File: config.mk
export PLATFORM = asap7
export DESIGN_NAME = keypad_scanner
export DESIGN_NICKNAME = d
export VERILOG_FILES = /design/src/rtl/keypad_pkg.sv /design/src/rtl/keypad_row_sync.sv /design/src/rtl/keypad_scanner.sv
export SDC_FILE = /design/constraint.sdc
export NUM_CORES = 1
export LEC_CHECK = 0
export BUFFER_PORTS_ARGS = -buffer_cell BUFx2_ASAP7_75t_R
export CELL_PAD_IN_SITES_DETAIL_PLACEMENT = 0
export CELL_PAD_IN_SITES_GLOBAL_PLACEMENT = 2
export CORE_ASPECT_RATIO = 1.1
export CORE_MARGIN = 2
export CORE_UTILIZATION = 44
export CORNER = TC
export DETAILED_ROUTE_END_ITERATION = 12
export PLACE_DENSITY_LB_ADDON = 0.2
export RECOVER_POWER = 100
export SLEW_MARGIN = 20
export SYNTH_ARGS = -nofsm -noshare
export SYNTH_HDL_FRONTEND = slang
export SYNTH_HIERARCHICAL = 1
export SYNTH_MINIMUM_KEEP_SIZE = 0
export SYNTH_SLANG_ARGS = --single-unit
File: constraint.sdc
# times in ps, capacitances in fF
create_clock -name clk -period 660 [get_ports clk]
set_input_delay 66 -clock clk [delete_from_list [all_inputs] [get_ports clk]]
set_output_delay 66 -clock clk [all_outputs]
set_load 2 [all_outputs]
File: src/rtl/keypad_pkg.sv
// Shared types and constants for the 4x4 matrix keypad scanner.
// Key index is col*4 + row; KEY_CODE turns that index into the key's label code.
package keypad_pkg;

  typedef enum logic {
    RELEASED = 1'b0,
    PRESSED  = 1'b1
  } kp_state_e;

  localparam logic [3:0] CODE_IDLE = 4'h0;
  localparam logic [3:0] CODE_A    = 4'hA;
  localparam logic [3:0] CODE_B    = 4'hB;
  localparam logic [3:0] CODE_C    = 4'hC;
  localparam logic [3:0] CODE_D    = 4'hD;

  // Physical layout (rows x cols): 1 2 3 A / 4 5 6 B / 7 8 9 C / 0 F E D.
  // Within each group of four, the entries are rows 0..3 of one column.
  localparam logic [3:0] KEY_CODE [16] = '{
    4'h1, 4'h4, 4'h7, 4'h0,
    4'h2, 4'h5, 4'h8, 4'hF,
    4'h3, 4'h6, 4'h9, 4'hE,
    CODE_A, CODE_B, CODE_C, CODE_D
  };

  typedef struct packed {
    logic       vld;
    logic [3:0] idx;
  } cand_t;

  localparam cand_t CAND_NONE = '{vld: 1'b0, idx: 4'h0};

endpackage

File: src/rtl/keypad_row_sync.sv
// Two-flop synchronizer for the asynchronous, active-low keypad row lines.
module keypad_row_sync (
  input  logic       clk,
  input  logic       rst,
  input  logic [3:0] row_async,
  output logic [3:0] row_sync
);

  logic [3:0] meta_q, meta_d;
  logic [3:0] sync_q, sync_d;

  always_comb begin
    meta_d = row_async;
    sync_d = meta_q;
  end

  // Reset to all-high so that no key appears pressed.
  always_ff @(posedge clk) begin
    if (rst) begin
      meta_q <= 4'hF;
      sync_q <= 4'hF;
    end else begin
      meta_q <= meta_d;
      sync_q <= sync_d;
    end
  end

  assign row_sync = sync_q;

endmodule

File: src/rtl/keypad_scanner.sv
// 4x4 keypad scanner: column drive, row sampling, scan debounce and key commit.
// Optional KEYPAD_MULTI_REJECT_EN: scans that see two or more keys are discarded.
module keypad_scanner
  import keypad_pkg::*;
#(
  parameter int COL_CYCLES     = 100_000,
  parameter int DEBOUNCE_SCANS = 4
) (
  input  logic       clk,
  input  logic       rst,
  input  logic [3:0] row,
  output logic [3:0] col,
  output logic [3:0] decode,
  output logic       key_valid,
  output logic       key_strobe
);

  localparam int SLOT_W = (COL_CYCLES > 1) ? $clog2(COL_CYCLES) : 1;
  localparam int STB_W  = $clog2(DEBOUNCE_SCANS + 1);
  localparam logic [SLOT_W-1:0] SLOT_LAST = SLOT_W'(COL_CYCLES - 1);
  localparam logic [STB_W-1:0]  STB_MAX   = STB_W'(DEBOUNCE_SCANS);

  logic [3:0]        row_s;
  logic [SLOT_W-1:0] slot_cnt_q, slot_cnt_d;
  logic [1:0]        col_idx_q, col_idx_d;
  logic [3:0]        col_q, col_d;
  cand_t             acc_q, acc_d;
  cand_t             prev_q, prev_d;
  logic [STB_W-1:0]  stable_cnt_q, stable_cnt_d;

  logic       sample, end_scan, commit;
  logic [3:0] pressed;
  logic [1:0] first_row;
  cand_t      col_cand, scan_cand;
  logic [3:0] scan_code;

  kp_state_e  state_q;
  logic [3:0] decode_q;
  logic       key_valid_q, key_strobe_q;

`ifdef KEYPAD_MULTI_REJECT_EN
  logic [1:0] keys_q, keys_d;
  logic [2:0] col_keys, tot_keys;
`endif

  keypad_row_sync u_row_sync (
    .clk      (clk),
    .rst      (rst),
    .row_async(row),
    .row_sync (row_s)
  );

  always_comb begin
    sample   = (slot_cnt_q == SLOT_LAST);
    end_scan = sample && (col_idx_q == 2'd3);

    if (sample) begin
      slot_cnt_d = '0;
      col_idx_d  = col_idx_q + 2'd1;
    end else begin
      slot_cnt_d = slot_cnt_q + SLOT_W'(1);
      col_idx_d  = col_idx_q;
    end
    col_d = ~(4'b0001 << col_idx_d);

    // Lowest row wins inside a column; earlier columns already sit in acc_q.
    pressed   = ~row_s;
    first_row = 2'd0;
    for (int r = 3; r >= 0; r--) begin
      if (pressed[r]) first_row = 2'(r);
    end
    col_cand  = '{vld: |pressed, idx: {col_idx_q, first_row}};
    scan_cand = acc_q.vld ? acc_q : col_cand;
    scan_code = KEY_CODE[scan_cand.idx];

    acc_d = acc_q;
    if (sample) acc_d = end_scan ? CAND_NONE : scan_cand;

`ifdef KEYPAD_MULTI_REJECT_EN
    col_keys = {2'b00, pressed[0]} + {2'b00, pressed[1]}
             + {2'b00, pressed[2]} + {2'b00, pressed[3]};
    tot_keys = {1'b0, keys_q} + col_keys;
    keys_d   = keys_q;
    if (sample) begin
      if (end_scan)               keys_d = 2'd0;
      else if (tot_keys >= 3'd2)  keys_d = 2'd2;
      else                        keys_d = tot_keys[1:0];
    end
`endif

    stable_cnt_d = stable_cnt_q;
    prev_d       = prev_q;
    commit       = 1'b0;
    if (end_scan) begin
`ifdef KEYPAD_MULTI_REJECT_EN
      if (tot_keys >= 3'd2) begin
        stable_cnt_d = '0;
        prev_d       = CAND_NONE;
      end else begin
`else
      begin
`endif
        if (scan_cand == prev_q)
          stable_cnt_d = (stable_cnt_q == STB_MAX) ? stable_cnt_q : stable_cnt_q + STB_W'(1);
        else
          stable_cnt_d = STB_W'(1);
        prev_d = scan_cand;
        commit = (stable_cnt_d == STB_MAX);
      end
    end
  end

  always_ff @(posedge clk) begin
    if (rst) begin
      slot_cnt_q   <= '0;
      col_idx_q    <= 2'd0;
      col_q        <= 4'b1110;
      acc_q        <= CAND_NONE;
      prev_q       <= CAND_NONE;
      stable_cnt_q <= '0;
`ifdef KEYPAD_MULTI_REJECT_EN
      keys_q       <= 2'd0;
`endif
    end else begin
      slot_cnt_q   <= slot_cnt_d;
      col_idx_q    <= col_idx_d;
      col_q        <= col_d;
      acc_q        <= acc_d;
      prev_q       <= prev_d;
      stable_cnt_q <= stable_cnt_d;
`ifdef KEYPAD_MULTI_REJECT_EN
      keys_q       <= keys_d;
`endif
    end
  end

  // Commit FSM: the saturated stable count keeps commit high, so only changes act.
  always_ff @(posedge clk) begin
    if (rst) begin
      state_q      <= RELEASED;
      decode_q     <= CODE_IDLE;
      key_valid_q  <= 1'b0;
      key_strobe_q <= 1'b0;
    end else begin
      key_strobe_q <= 1'b0;
      case (state_q)
        RELEASED: begin
          if (commit && scan_cand.vld) begin
            state_q      <= PRESSED;
            decode_q     <= scan_code;
            key_valid_q  <= 1'b1;
            key_strobe_q <= 1'b1;
          end
        end
        PRESSED: begin
          if (commit) begin
            if (!scan_cand.vld) begin
              state_q     <= RELEASED;
              decode_q    <= CODE_IDLE;
              key_valid_q <= 1'b0;
            end else if (scan_code != decode_q) begin
              decode_q     <= scan_code;
              key_strobe_q <= 1'b1;
            end
          end
        end
        default: state_q <= RELEASED;
      endcase
    end
  end

  assign col        = col_q;
  assign decode     = decode_q;
  assign key_valid  = key_valid_q;
  assign key_strobe = key_strobe_q;

endmodule

==> impl_metrics.py, run 1 <==
metrics = {
    "outcome": {
        "outcome": "complete, no violations",
    },
    "worst_setup_path": {
        "cp-start-kind": "flop",
        "end_kind": "flop",
        "cp_slowest_cell": "DFFHQNx1",
        "cp_top_family": "simple AND/OR/NAND/NOR gates",
        "crit_chain": "OR5x1 > OR4x1 > OR3x1 > OR2x2 > OR3x1 > OR3x1 > OAI21x1 > AND3x2",
        "crit_start": "slot_cnt_q[0]",
        "crit_top_cell": "OR3x1",
        "worstPathRequired_ps": 705,
        "crit_type": "flop to flop",
        "reg2reg_from": "slot_cnt_q[0]",
        "cp.buffers_inverters": 0,
        "worstPathArrival_ps": 461,
        "max_stage_delay_ps": 75,
        "worstPathMaxFanout": 7,
    },
    "worst_hold_path": {
        "hold_path_class": "primary input to flop",
        "hp-start": "row[1]",
    },
    "die": {
        "num_rows": 35,
        "die_area_um2": 176.8,
        "die_w_um": 12.86,
        "initial_core_util_pct": 45.68,
        "coreArea_um2": 83.18,
        "die_h_um": 13.75,
        "boundaryPins": 16,
    },
    "drt": {
        "totalWireLength_um": 593,
        "detailedRoute.firstIterationViolations": 74,
        "postRouteAntennaNets": 0,
        "first_pass_iters": 4,
        "avgViaCountPerCell": 6.191,
        "post_drt_wl_per_cell_um": 1.573,
        "vias": 2334,
        "drc_errors": 0,
    },
    "clock_tree": {
        "postCtsSetupRepairBufs": 0,
        "post_cts_resized": 0,
        "path_clk_slew_ps": 46,
        "cts.htree.levels": 2,
        "tritoncts": "built",
        "numCtsBuffers": 5,
        "clkSinkCount": 51,
        "clk_path_buf_depth": 2,
        "worstSkewPairLatency_ps": 58,
        "ctsHoldBuffers": 0,
        "root_buffer": "BUFx2",
    },
    "synthesis": {
        "ys_seq_area_share_pct": 39.14,
        "synthCells": 290,
        "synth.largest_area_cell": "DFFHQNx1",
        "yosys-top-cells-area": "DFFHQNx1, NAND2x1, XNOR2x2",
        "yosysWarnings": 33,
        "synth_fp_nets": 296,
        "ys_ff_latch": 51,
        "synth.avg_cell_area_um2": 0.1310,
        "synth_ff_type": "DFFHQNx1",
        "synth_top_cells_by_count": "DFFHQNx1, INVx1, NAND2x1, AND3x1, AND2x2",
        "synthesis.area_um2": 38.00,
        "synth_cell_type_count": 34,
        "synth-async-reset-ratio_pct": 0,
        "synth.most_common_cell": "DFFHQNx1",
        "synth_top_area_share_pct": 39.14,
    },
    "pwr": {
        "switchingPower_w": 0.00003752,
        "max-vdd-ir-drop_mv": 0.8642,
        "pwr-share-comb_pct": 9.0,
        "p_int_w": 0.0001078,
        "power_frac_clock_pct": 27.4,
        "seq_power_share_pct": 63.6,
        "powerDensity_nw_per_um2": 3527,
        "p_sw_share_pct": 25.80,
        "p_leak_nw": 36.96,
    },
    "sta": {
        "layout_min_cycle_time_ps": 416.2,
        "hold_viol": 0,
        "fin_ws_ps": 243.8,
        "setup_viol": 0,
        "relSlewSlack_pct": 62.18,
        "tightest_slew_ps": 121.0,
        "skew_ps": 5.668,
        "timing.setup.tns_ps": 0,
        "fmax_ghz": 2.403,
        "layout_worst_path_cycle_share_pct": 63.06,
        "rsz0062_at_grt": "false",
        "slew_violations": 0,
    },
    "final_layout": {
        "seqCellArea_um2": 14.87,
        "n_antenna_cell": 0,
        "nets": 312,
        "fillers": 453,
        "drive_gt1_share_pct": 29.32,
        "stdcell_count": 377,
        "area_delta_synth_final_pct": 8.482,
        "final_util_pct": 49.55,
        "multi_input_area_um2": 20.97,
    },
    "global_route": {
        "track_usage_pct": 4.282,
        "grt_max_degree": 20,
        "grt_pass1_vias": 2247,
        "grt-ovfl-total": 0,
        "grt_pass1_wl_um": 1019,
    },
    "placement": {
        "post-place-ws_ps": 248.3,
        "numPortBuffers": 15,
        "dp_hpwl_um": 451.2,
        "dp.cells": 369,
        "place_congestion": 0.5453,
    },
    "job": {
        "cap_violations": 0,
    },
}
-- per-stage QoR --
step / cell area (um^2) / hold WS, ps / power, W
after global routing: 41.22 / 17.28 / 0.0001493
after global placement: 40.68 / 50.19 / 0.0001099
after CTS: 41.26 / 20.24 / 0.0001465
after detailed placement: 40.68 / 50.84 / 0.0001099
final: 41.22 / 22.48 / 0.0001454
after floorplan: 38.00 / 49.68 / 0.0001081
-- area by class of cell --
type | instances | share of cell area [%]
multi-input combinational | 195 | 50.87
sequential | 51 | 36.08
tap | 70 | 4.952
inverter | 38 | 4.033
timing repair buffer | 15 | 2.653
clock buffer | 6 | 1.061
clock inverter | 2 | 0.3537
-- state kept, by name, summed over array words and instances, names as in the netlist --
signal,count
slot_cnt_q,17
stable_cnt_q,3
col,4
prev_q,5
decode,4
state_q,1
u_row_sync/meta_q,4
u_row_sync/row_sync,4
key_strobe,1
col_idx_q,2
key_valid,1
acc_q,5
-- worst register-to-register path: cells and delay by family, from the launching register on --
family	cells	stage delay [ps]
compound gates	1	17
flops	1	75
simple gates	7	312
-- power by group through the flow --
stage                     registers (W)  logic [W]  clock network, W
after global routing          0.0000925  0.0000139         0.0000429
final                         0.0000924  0.0000131         0.0000398
after CTS                     0.0000924  0.0000133         0.0000408
after detailed placement      0.0000967  0.0000133                 0
after floorplan               0.0000966  0.0000115                 0
after global placement        0.0000966  0.0000133                 0
-- worst paths after layout --
kind                                                to  slack [ps]  cells past startpoint
worst max-delay path                    slot_cnt_q[16]         244                      8
worst min-delay path              u_row_sync/meta_q[1]          22                      2
worst max register to register          slot_cnt_q[16]         244                      8
worst min register to register  u_row_sync/row_sync[0]          49                      1
-- cell families (layout without fill, tap and decap cells) --
group | Yosys count | after routing | share of synthesized area, %
buffers and inverters | 44 | 61 | 5.679
xor gates and xnor gates | 16 | 16 | 6.792
DFF | 51 | 51 | 39.14
adders and majority gates | 1 | 1 | 0.3454
AOI/OAI and AO/OA | 59 | 59 | 18.84
and+or+nand+nor | 119 | 119 | 29.20
-- layout by cell type, fill, tap and decap left out, types with 2 or more instances in the layout --
cell type | synthesis | layout
OA21x2 | 5 | 5
AND3x1 | 19 | 19
OR4x1 | 2 | 2
AO31x2 | 2 | 2
NAND2x2 | 4 | 4
INVx3 | 0 | 2
OAI22x1 | 2 | 2
NOR2x1 | 12 | 12
OA31x2 | 2 | 2
OA211x2 | 9 | 9
XNOR2x2 | 11 | 11
AND5x1 | 4 | 4
AND4x1 | 9 | 9
AND2x2 | 17 | 17
BUFx2 | 5 | 21
OR3x1 | 14 | 14
OR2x2 | 9 | 9
NAND2x1 | 24 | 24
XOR2x2 | 4 | 4
OR5x1 | 3 | 3
DFFHQNx1 | 51 | 51
INVx1 | 37 | 38
AO22x1 | 6 | 6
AOI21x1 | 7 | 7
AO21x1 | 15 | 15
OAI21x1 | 8 | 8
-- metal layers --
metal / global-route usage [%] / wire [um]
M2: 9.437 / 260
M4: 1.445 / 23
M5: 1.057 / 10
M3: 8.787 / 299
M7: 0 / 0
M6: 0 / 0
Power figures use the tool's default switching activity.
==> run 2, diff against run 1 <==
Settings changed: CORE_UTILIZATION 44 to 37.
Clock period 660 ps to 380 ps, I/O delays scaled along.
==> run 2 against run 1 <==
- die area is 13% higher
- first-iteration DRC count down 70%
- total power up 90%
- setup slack worse by 230 ps
- combinational power increased by 92%
- final area up 4.5%
- worst hold slack got worse by 12 ps
- largest cell class unchanged
- highest routed layer unchanged
==> impl_metrics.py, run 2 (same netlist as run 1, synthesis figures left out) <==
metrics = {
    "outcome": {
        "outcome": "complete, no violations",
    },
    "sta": {
        "fin_ws_ps": 17.16,
        "slew_violations": 0,
        "timing.setup.tns_ps": 0,
        "tightest_slew_ps": 120.7,
        "layout_worst_path_cycle_share_pct": 95.48,
        "hold_viol": 0,
        "skew_ps": 6.267,
        "hold_slack_ps": 10.15,
        "fmax_ghz": 2.756,
        "relSlewSlack_pct": 62.29,
        "setup_viol": 0,
        "rsz0062_at_grt": "false",
        "layout_min_cycle_time_ps": 362.8,
    },
    "final_layout": {
        "nets": 329,
        "area_delta_synth_final_pct": 13.39,
        "final_area_um2": 43.08,
        "final_common_cell": "DFFHQNx1",
        "n_antenna_cell": 0,
        "fillers": 528,
        "largest_reg_flops": 17,
        "layout_common_cells": "DFFHQNx1, INVx1, BUFx2, NAND2x1, AND3x1",
        "top_register": "slot_cnt_q",
        "drive_gt1_share_pct": 33.13,
        "largestRegisters": "slot_cnt_q: 17 flops, acc_q: 5 flops, prev_q: 5 flops",
    },
    "pwr": {
        "max-vdd-ir-drop_mv": 2.307,
        "p_leak_nw": 40.00,
        "p_sw_share_pct": 23.72,
        "power_frac_clock_pct": 33.2,
        "powerDensity_nw_per_um2": 6428,
        "switchingPower_w": 0.00006570,
        "pwr-share-comb_pct": 9.0,
        "p_int_w": 0.0002112,
        "seq_power_share_pct": 57.8,
    },
    "worst_setup_path": {
        "cp_slowest_cell": "DFFHQNx1",
        "cp.buffers_inverters": 0,
        "crit_top_cell": "OR3x1",
        "worstPathArrival_ps": 409,
        "crit_type": "flop to flop",
        "max_stage_delay_ps": 68,
        "end_kind": "flop",
        "cp-start-kind": "flop",
        "crit_chain": "OR5x1 > OR4x1 > OR3x1 > OR2x2 > OR3x1 > OR3x1 > OAI21x1 > AND3x2",
        "worstPathMaxFanout": 4,
        "worstPathRequired_ps": 426,
        "cp_top_family": "simple AND/OR/NAND/NOR gates",
    },
    "drt": {
        "vias": 2389,
        "totalWireLength_um": 605,
        "post_drt_wl_per_cell_um": 1.516,
        "postRouteAntennaNets": 0,
        "drc_errors": 0,
        "avgViaCountPerCell": 5.987,
        "first_pass_iters": 2,
        "detailedRoute.firstIterationViolations": 22,
    },
    "die": {
        "die_area_um2": 199.8,
        "coreArea_um2": 98.07,
        "die_w_um": 13.66,
        "initial_core_util_pct": 38.74,
        "boundaryPins": 16,
        "die_h_um": 14.63,
        "num_rows": 38,
    },
    "clock_tree": {
        "post_cts_resized": 0,
        "clkSinkCount": 51,
        "numCtsBuffers": 5,
        "worstSkewPairLatency_ps": 58,
        "root_buffer": "BUFx2",
        "cts.htree.levels": 2,
        "path_clk_slew_ps": 47,
        "ctsHoldBuffers": 4,
        "clk_path_buf_depth": 2,
        "tritoncts": "built",
        "postCtsSetupRepairBufs": 0,
    },
    "placement": {
        "place_congestion": 0.5389,
        "numPortBuffers": 15,
        "post-place-ws_ps": 20.30,
        "dp_hpwl_um": 478.1,
        "dpl_cell_area_um2": 41.99,
    },
    "global_route": {
        "grt_max_degree": 20,
        "grt_pass1_wl_um": 1028,
        "grt_pass1_vias": 2304,
        "track_usage_pct": 3.858,
        "grt-ovfl-total": 0,
    },
    "job": {
        "cap_violations": 0,
    },
    "worst_hold_path": {
        "hold_path_class": "primary input to flop",
    },
}
## run 2: cell types whose count changed in the layout (fill, tap and decap cells not counted), sizes merged
cell	previous run	this run
INV	40	39
BUF	21	38
## run 2: tightest hold or removal path: stages
cell	delay (ps)
BUFx2	15
BUFx2	17
OR2x2	21
## run 2: layer usage
layer  GRT usage (%)  vias to the layer above  wire [um]  share of wire, %
M1                 -                     1052          -                 -
M2             8.384                     1269        256                42
M3             8.076                       52        308                51
M4             1.328                       16         28               4.6
M5            0.8493                        0         11               1.8
M6                 0                        0          0                 0
M7                 0                        -          0                 0
## run 2: per-stage QoR
stage	util, %	total power, W	std cells
6_report	43.93	0.0002770	399
5_1_grt	43.93	0.0002849	399
4_1_cts	44.01	0.0002795	399
3_5_place_dp	42.82	0.0001921	388
3_3_place_gp	42.82	0.0001923	388
2_1_floorplan	-	0.0001877	290
## run 2: final timing paths
path | startpoint | endpoint | slack, ps | depth (start not counted)
worst max-delay path | slot_cnt_q[2] | slot_cnt_q[16] | 17 | 8
worst min-delay path | row[0] | u_row_sync/meta_q[0] | 10 | 3
worst max register to register | slot_cnt_q[2] | slot_cnt_q[16] | 17 | 8
worst min register to register | u_row_sync/meta_q[3] | u_row_sync/row_sync[3] | 49 | 1
## run 2: power by group through the flow
stage / clock network [W] / registers [W] / logic (W)
2_1_floorplan: 0 / 0.000168 / 0.0000199
3_3_place_gp: 0 / 0.000167 / 0.0000250
3_5_place_dp: 0 / 0.000167 / 0.0000248
4_1_cts: 0.0000941 / 0.000160 / 0.0000255
5_1_grt: 0.0000982 / 0.000160 / 0.0000266
6_report: 0.0000919 / 0.000160 / 0.0000251
## run 2: layout make-up
| cell class | count | area (um^2) | area share (%) |
|---|---|---|---|
| Multi-Input combinational cell | 195 | 20.97 | 48.66 |
| Timing Repair Buffer | 32 | 2.449 | 5.685 |
| Sequential cell | 51 | 14.87 | 34.52 |
| Clock buffer | 6 | 0.8019 | 1.861 |
| Tap cell | 76 | 2.216 | 5.144 |
| Inverter | 38 | 1.706 | 3.959 |
| Clock inverter | 1 | 0.07290 | 0.1692 |
==> run 3, diff against run 2 <==
Settings changed: CORE_UTILIZATION 37 to 38, CTS_BUF_LIST set to BUFx8_ASAP7_75t_R, SYNTH_HIERARCHICAL 1 to not set, SYNTH_MINIMUM_KEEP_SIZE 0 to not set.
==> run 3 against run 2 <==
- worst hold slack got worse by 0.86 ps
- register-to-register slack barely moved
- sequential share of layout area grew 1.6 points
- synthesized cell count fell by 6.6%
- via count down 4.7%
- first-iteration DRC count grew to 4.7 times the previous value
- synthesized area down 4.5%
- critical path depth is the same
- count of clock-buffer cells in the layout did not move
- clock skew is 3.0 ps lower
- combinational power is essentially flat
==> impl_metrics.py, run 3 <==
metrics = {
    "outcome": {
        "outcome": "complete, no violations",
    },
    "worst_setup_path": {
        "end_kind": "flop",
        "rr_endpoint": "decode[3]",
        "reg2reg_depth": 8,
        "crit_chain": "INVx2 > OA31x2 > XNOR2x2 > AND4x1 > AND5x1 > OR2x2 > OA211x2 > AO21x1",
        "endpoint": "decode[3]",
        "r2r_slack_ps": 16,
        "cp_slowest_cell": "DFFHQNx1",
        "worstPathMaxFanout": 10,
        "worstPathRequired_ps": 418,
        "cp_top_family": "simple AND/OR/NAND/NOR gates",
        "reg2reg_from": "acc_q[4]",
        "cp-start-kind": "flop",
        "crit_type": "flop to flop",
        "max_stage_delay_ps": 74,
        "cp.buffers_inverters": 1,
        "cp.depth": 8,
        "crit_start": "acc_q[4]",
        "worstPathArrival_ps": 402,
    },
    "global_route": {
        "grt_max_degree": 20,
        "grt_pass1_vias": 2143,
        "grt_pass1_wl_um": 1016,
        "grt-ovfl-total": 0,
        "track_usage_pct": 3.994,
    },
    "drt": {
        "first_pass_iters": 2,
        "totalWireLength_um": 609,
        "detailedRoute.firstIterationViolations": 103,
        "vias": 2276,
        "avgViaCountPerCell": 6.102,
        "drc_errors": 0,
        "postRouteAntennaNets": 0,
        "post_drt_wl_per_cell_um": 1.633,
    },
    "clock_tree": {
        "clk_path_buf_depth": 2,
        "worstSkewPairLatency_ps": 50,
        "tritoncts": "built",
        "postCtsSetupRepairBufs": 0,
        "ctsHoldBuffers": 0,
        "clkSinkCount": 51,
        "cts.htree.levels": 2,
        "path_clk_slew_ps": 19,
        "numCtsBuffers": 5,
        "post_cts_resized": 0,
        "root_buffer": "BUFx8",
    },
    "synthesis": {
        "ys_seq_area_share_pct": 40.96,
        "synth.most_common_cell": "DFFHQNx1",
        "ys_ff_latch": 51,
        "synth_ff_type": "DFFHQNx1",
        "synth_cell_type_count": 29,
        "synth_fp_nets": 277,
        "synth-async-reset-ratio_pct": 0,
        "synth.avg_cell_area_um2": 0.1340,
        "yosysWarnings": 1,
        "synth.largest_area_cell": "DFFHQNx1",
        "synthCells": 271,
        "synthesis.area_um2": 36.30,
        "synth_top_area_share_pct": 40.96,
        "synth_top_cells_by_count": "DFFHQNx1, NAND2x1, INVx1, AND3x1, NOR2x1",
        "yosys-top-cells-area": "DFFHQNx1, NAND2x1, AND3x1",
    },
    "pwr": {
        "pwr-share-comb_pct": 8.5,
        "powerDensity_nw_per_um2": 7161,
        "switchingPower_w": 0.00006721,
        "power_frac_clock_pct": 36.6,
        "p_leak_nw": 38.30,
        "p_sw_share_pct": 22.76,
        "finalPower_w": 0.0002952,
        "p_int_w": 0.0002280,
        "max-vdd-ir-drop_mv": 2.671,
        "seq_power_share_pct": 54.9,
    },
    "sta": {
        "skew_ps": 3.294,
        "setup_viol": 0,
        "hold_viol": 0,
        "fmax_ghz": 2.747,
        "relSlewSlack_pct": 68.29,
        "timing.setup.tns_ps": 0,
        "layout_min_cycle_time_ps": 364.0,
        "tightest_slew_ps": 101.5,
        "slew_violations": 0,
        "layout_worst_path_cycle_share_pct": 95.79,
        "rsz0062_at_grt": "false",
    },
    "placement": {
        "numPortBuffers": 15,
        "dp_hpwl_um": 462.1,
        "dp.cells": 365,
        "place_congestion": 0.5643,
    },
    "job": {
        "cap_violations": 0,
    },
    "final_layout": {
        "fillers": 504,
        "nets": 304,
        "area_delta_synth_final_pct": 13.57,
        "drive_gt1_share_pct": 32.11,
        "layout_common_cells": "DFFHQNx1, NAND2x1, INVx1, AND3x1, BUFx2",
        "final_common_cell": "DFFHQNx1",
        "largest_reg_flops": 17,
        "n_antenna_cell": 0,
        "largestRegisters": "slot_cnt_q: 17 flops, acc_q: 5 flops, prev_q: 5 flops",
        "top_register": "slot_cnt_q",
        "stdcell_count": 373,
    },
    "die": {
        "die_w_um": 13.32,
        "coreArea_um2": 92.25,
        "die_h_um": 14.25,
        "die_area_um2": 189.8,
        "initial_core_util_pct": 39.35,
        "boundaryPins": 16,
        "num_rows": 37,
    },
    "worst_hold_path": {
        "hold_path_class": "primary input to flop",
    },
}
[run 3: cell types whose count changed in the layout (fill, tap and decap cells not counted), moves of 4 or more]
cell,before,now
NAND2x2,4,0
BUFx8,0,6
BUFx2,29,20
AO22x1,6,0
OR2x2,9,13
NOR2x1,12,16
OR3x1,14,10
INVx1,37,24
[run 3: cell type report]
cell class | instances | area (um^2) | share of cell area, %
inverter | 24 | 1.064 | 2.581
clock buffer | 6 | 1.050 | 2.546
tap | 74 | 2.158 | 5.233
clock inverter | 2 | 0.1458 | 0.3536
multi-input combinational | 188 | 19.79 | 47.98
timing repair buffer | 28 | 2.158 | 5.233
sequential | 51 | 14.87 | 36.07
[run 3: cell families (layout without fill, tap and decap cells)]
kind of cell,count (synthesis),in the layout,synth area share (%)
buffers and inverters,32,60,4.538
AOI/OAI and AO/OA,51,51,16.99
DFF,51,51,40.96
adders and majority gates,1,1,0.3614
xor gates and xnor gates,16,16,7.108
and+or+nand+nor,120,120,30.04
[run 3: how the worst min path moves through the flow]
stage,slack (ps),endpoint,startpoint,cells past startpoint
2_1_floorplan,44,u_row_sync.row_sync[2],u_row_sync.meta_q[2],1
3_3_place_gp,45,u_row_sync.row_sync[2],u_row_sync.meta_q[2],1
3_5_place_dp,46,u_row_sync.row_sync[0],u_row_sync.meta_q[0],1
4_1_cts,9,u_row_sync.meta_q[2],row[2],2
5_1_grt,8,u_row_sync.meta_q[1],row[1],2
6_report,9,u_row_sync.meta_q[2],row[2],2
[run 3: worst register-to-register path: stages (launching register included)]
cell and delay [ps]:
DFFHQNx1 74, INVx2 37, OA31x2 53, XNOR2x2 32
AND4x1 38, AND5x1 48, OR2x2 28, OA211x2 28
AO21x1 15
[run 3: stage by stage]
stage	util (%)	setup WS [ps]	hold slack, ps	cell area [um^2]
6_report	44.70	16.00	9.285	41.23
2_1_floorplan	-	-4.438	43.75	36.30
3_3_place_gp	43.48	21.03	45.45	40.11
3_5_place_dp	43.48	17.22	45.91	40.11
4_1_cts	44.78	17.48	8.874	41.31
5_1_grt	44.70	3.888	7.592	41.23
[run 3: power by group through the flow]
stage               Sequential [W]  Combinational, W  Clock [W]
finish                    0.000162         0.0000250   0.000108
global route              0.000162         0.0000265   0.000114
CTS                       0.000162         0.0000256   0.000111
detailed placement        0.000168         0.0000254          0
global placement          0.000168         0.0000256          0
floorplan                 0.000169         0.0000200          0
[run 3: per-layer routing]
metal  vias up  GRT usage, %  wire, um
M7           -             0         0
M6           0             0         0
M5           0         1.145        14
M4          17         1.199        25
M3          46         8.111       303
M2        1229         8.897       265
M1         984             -         -
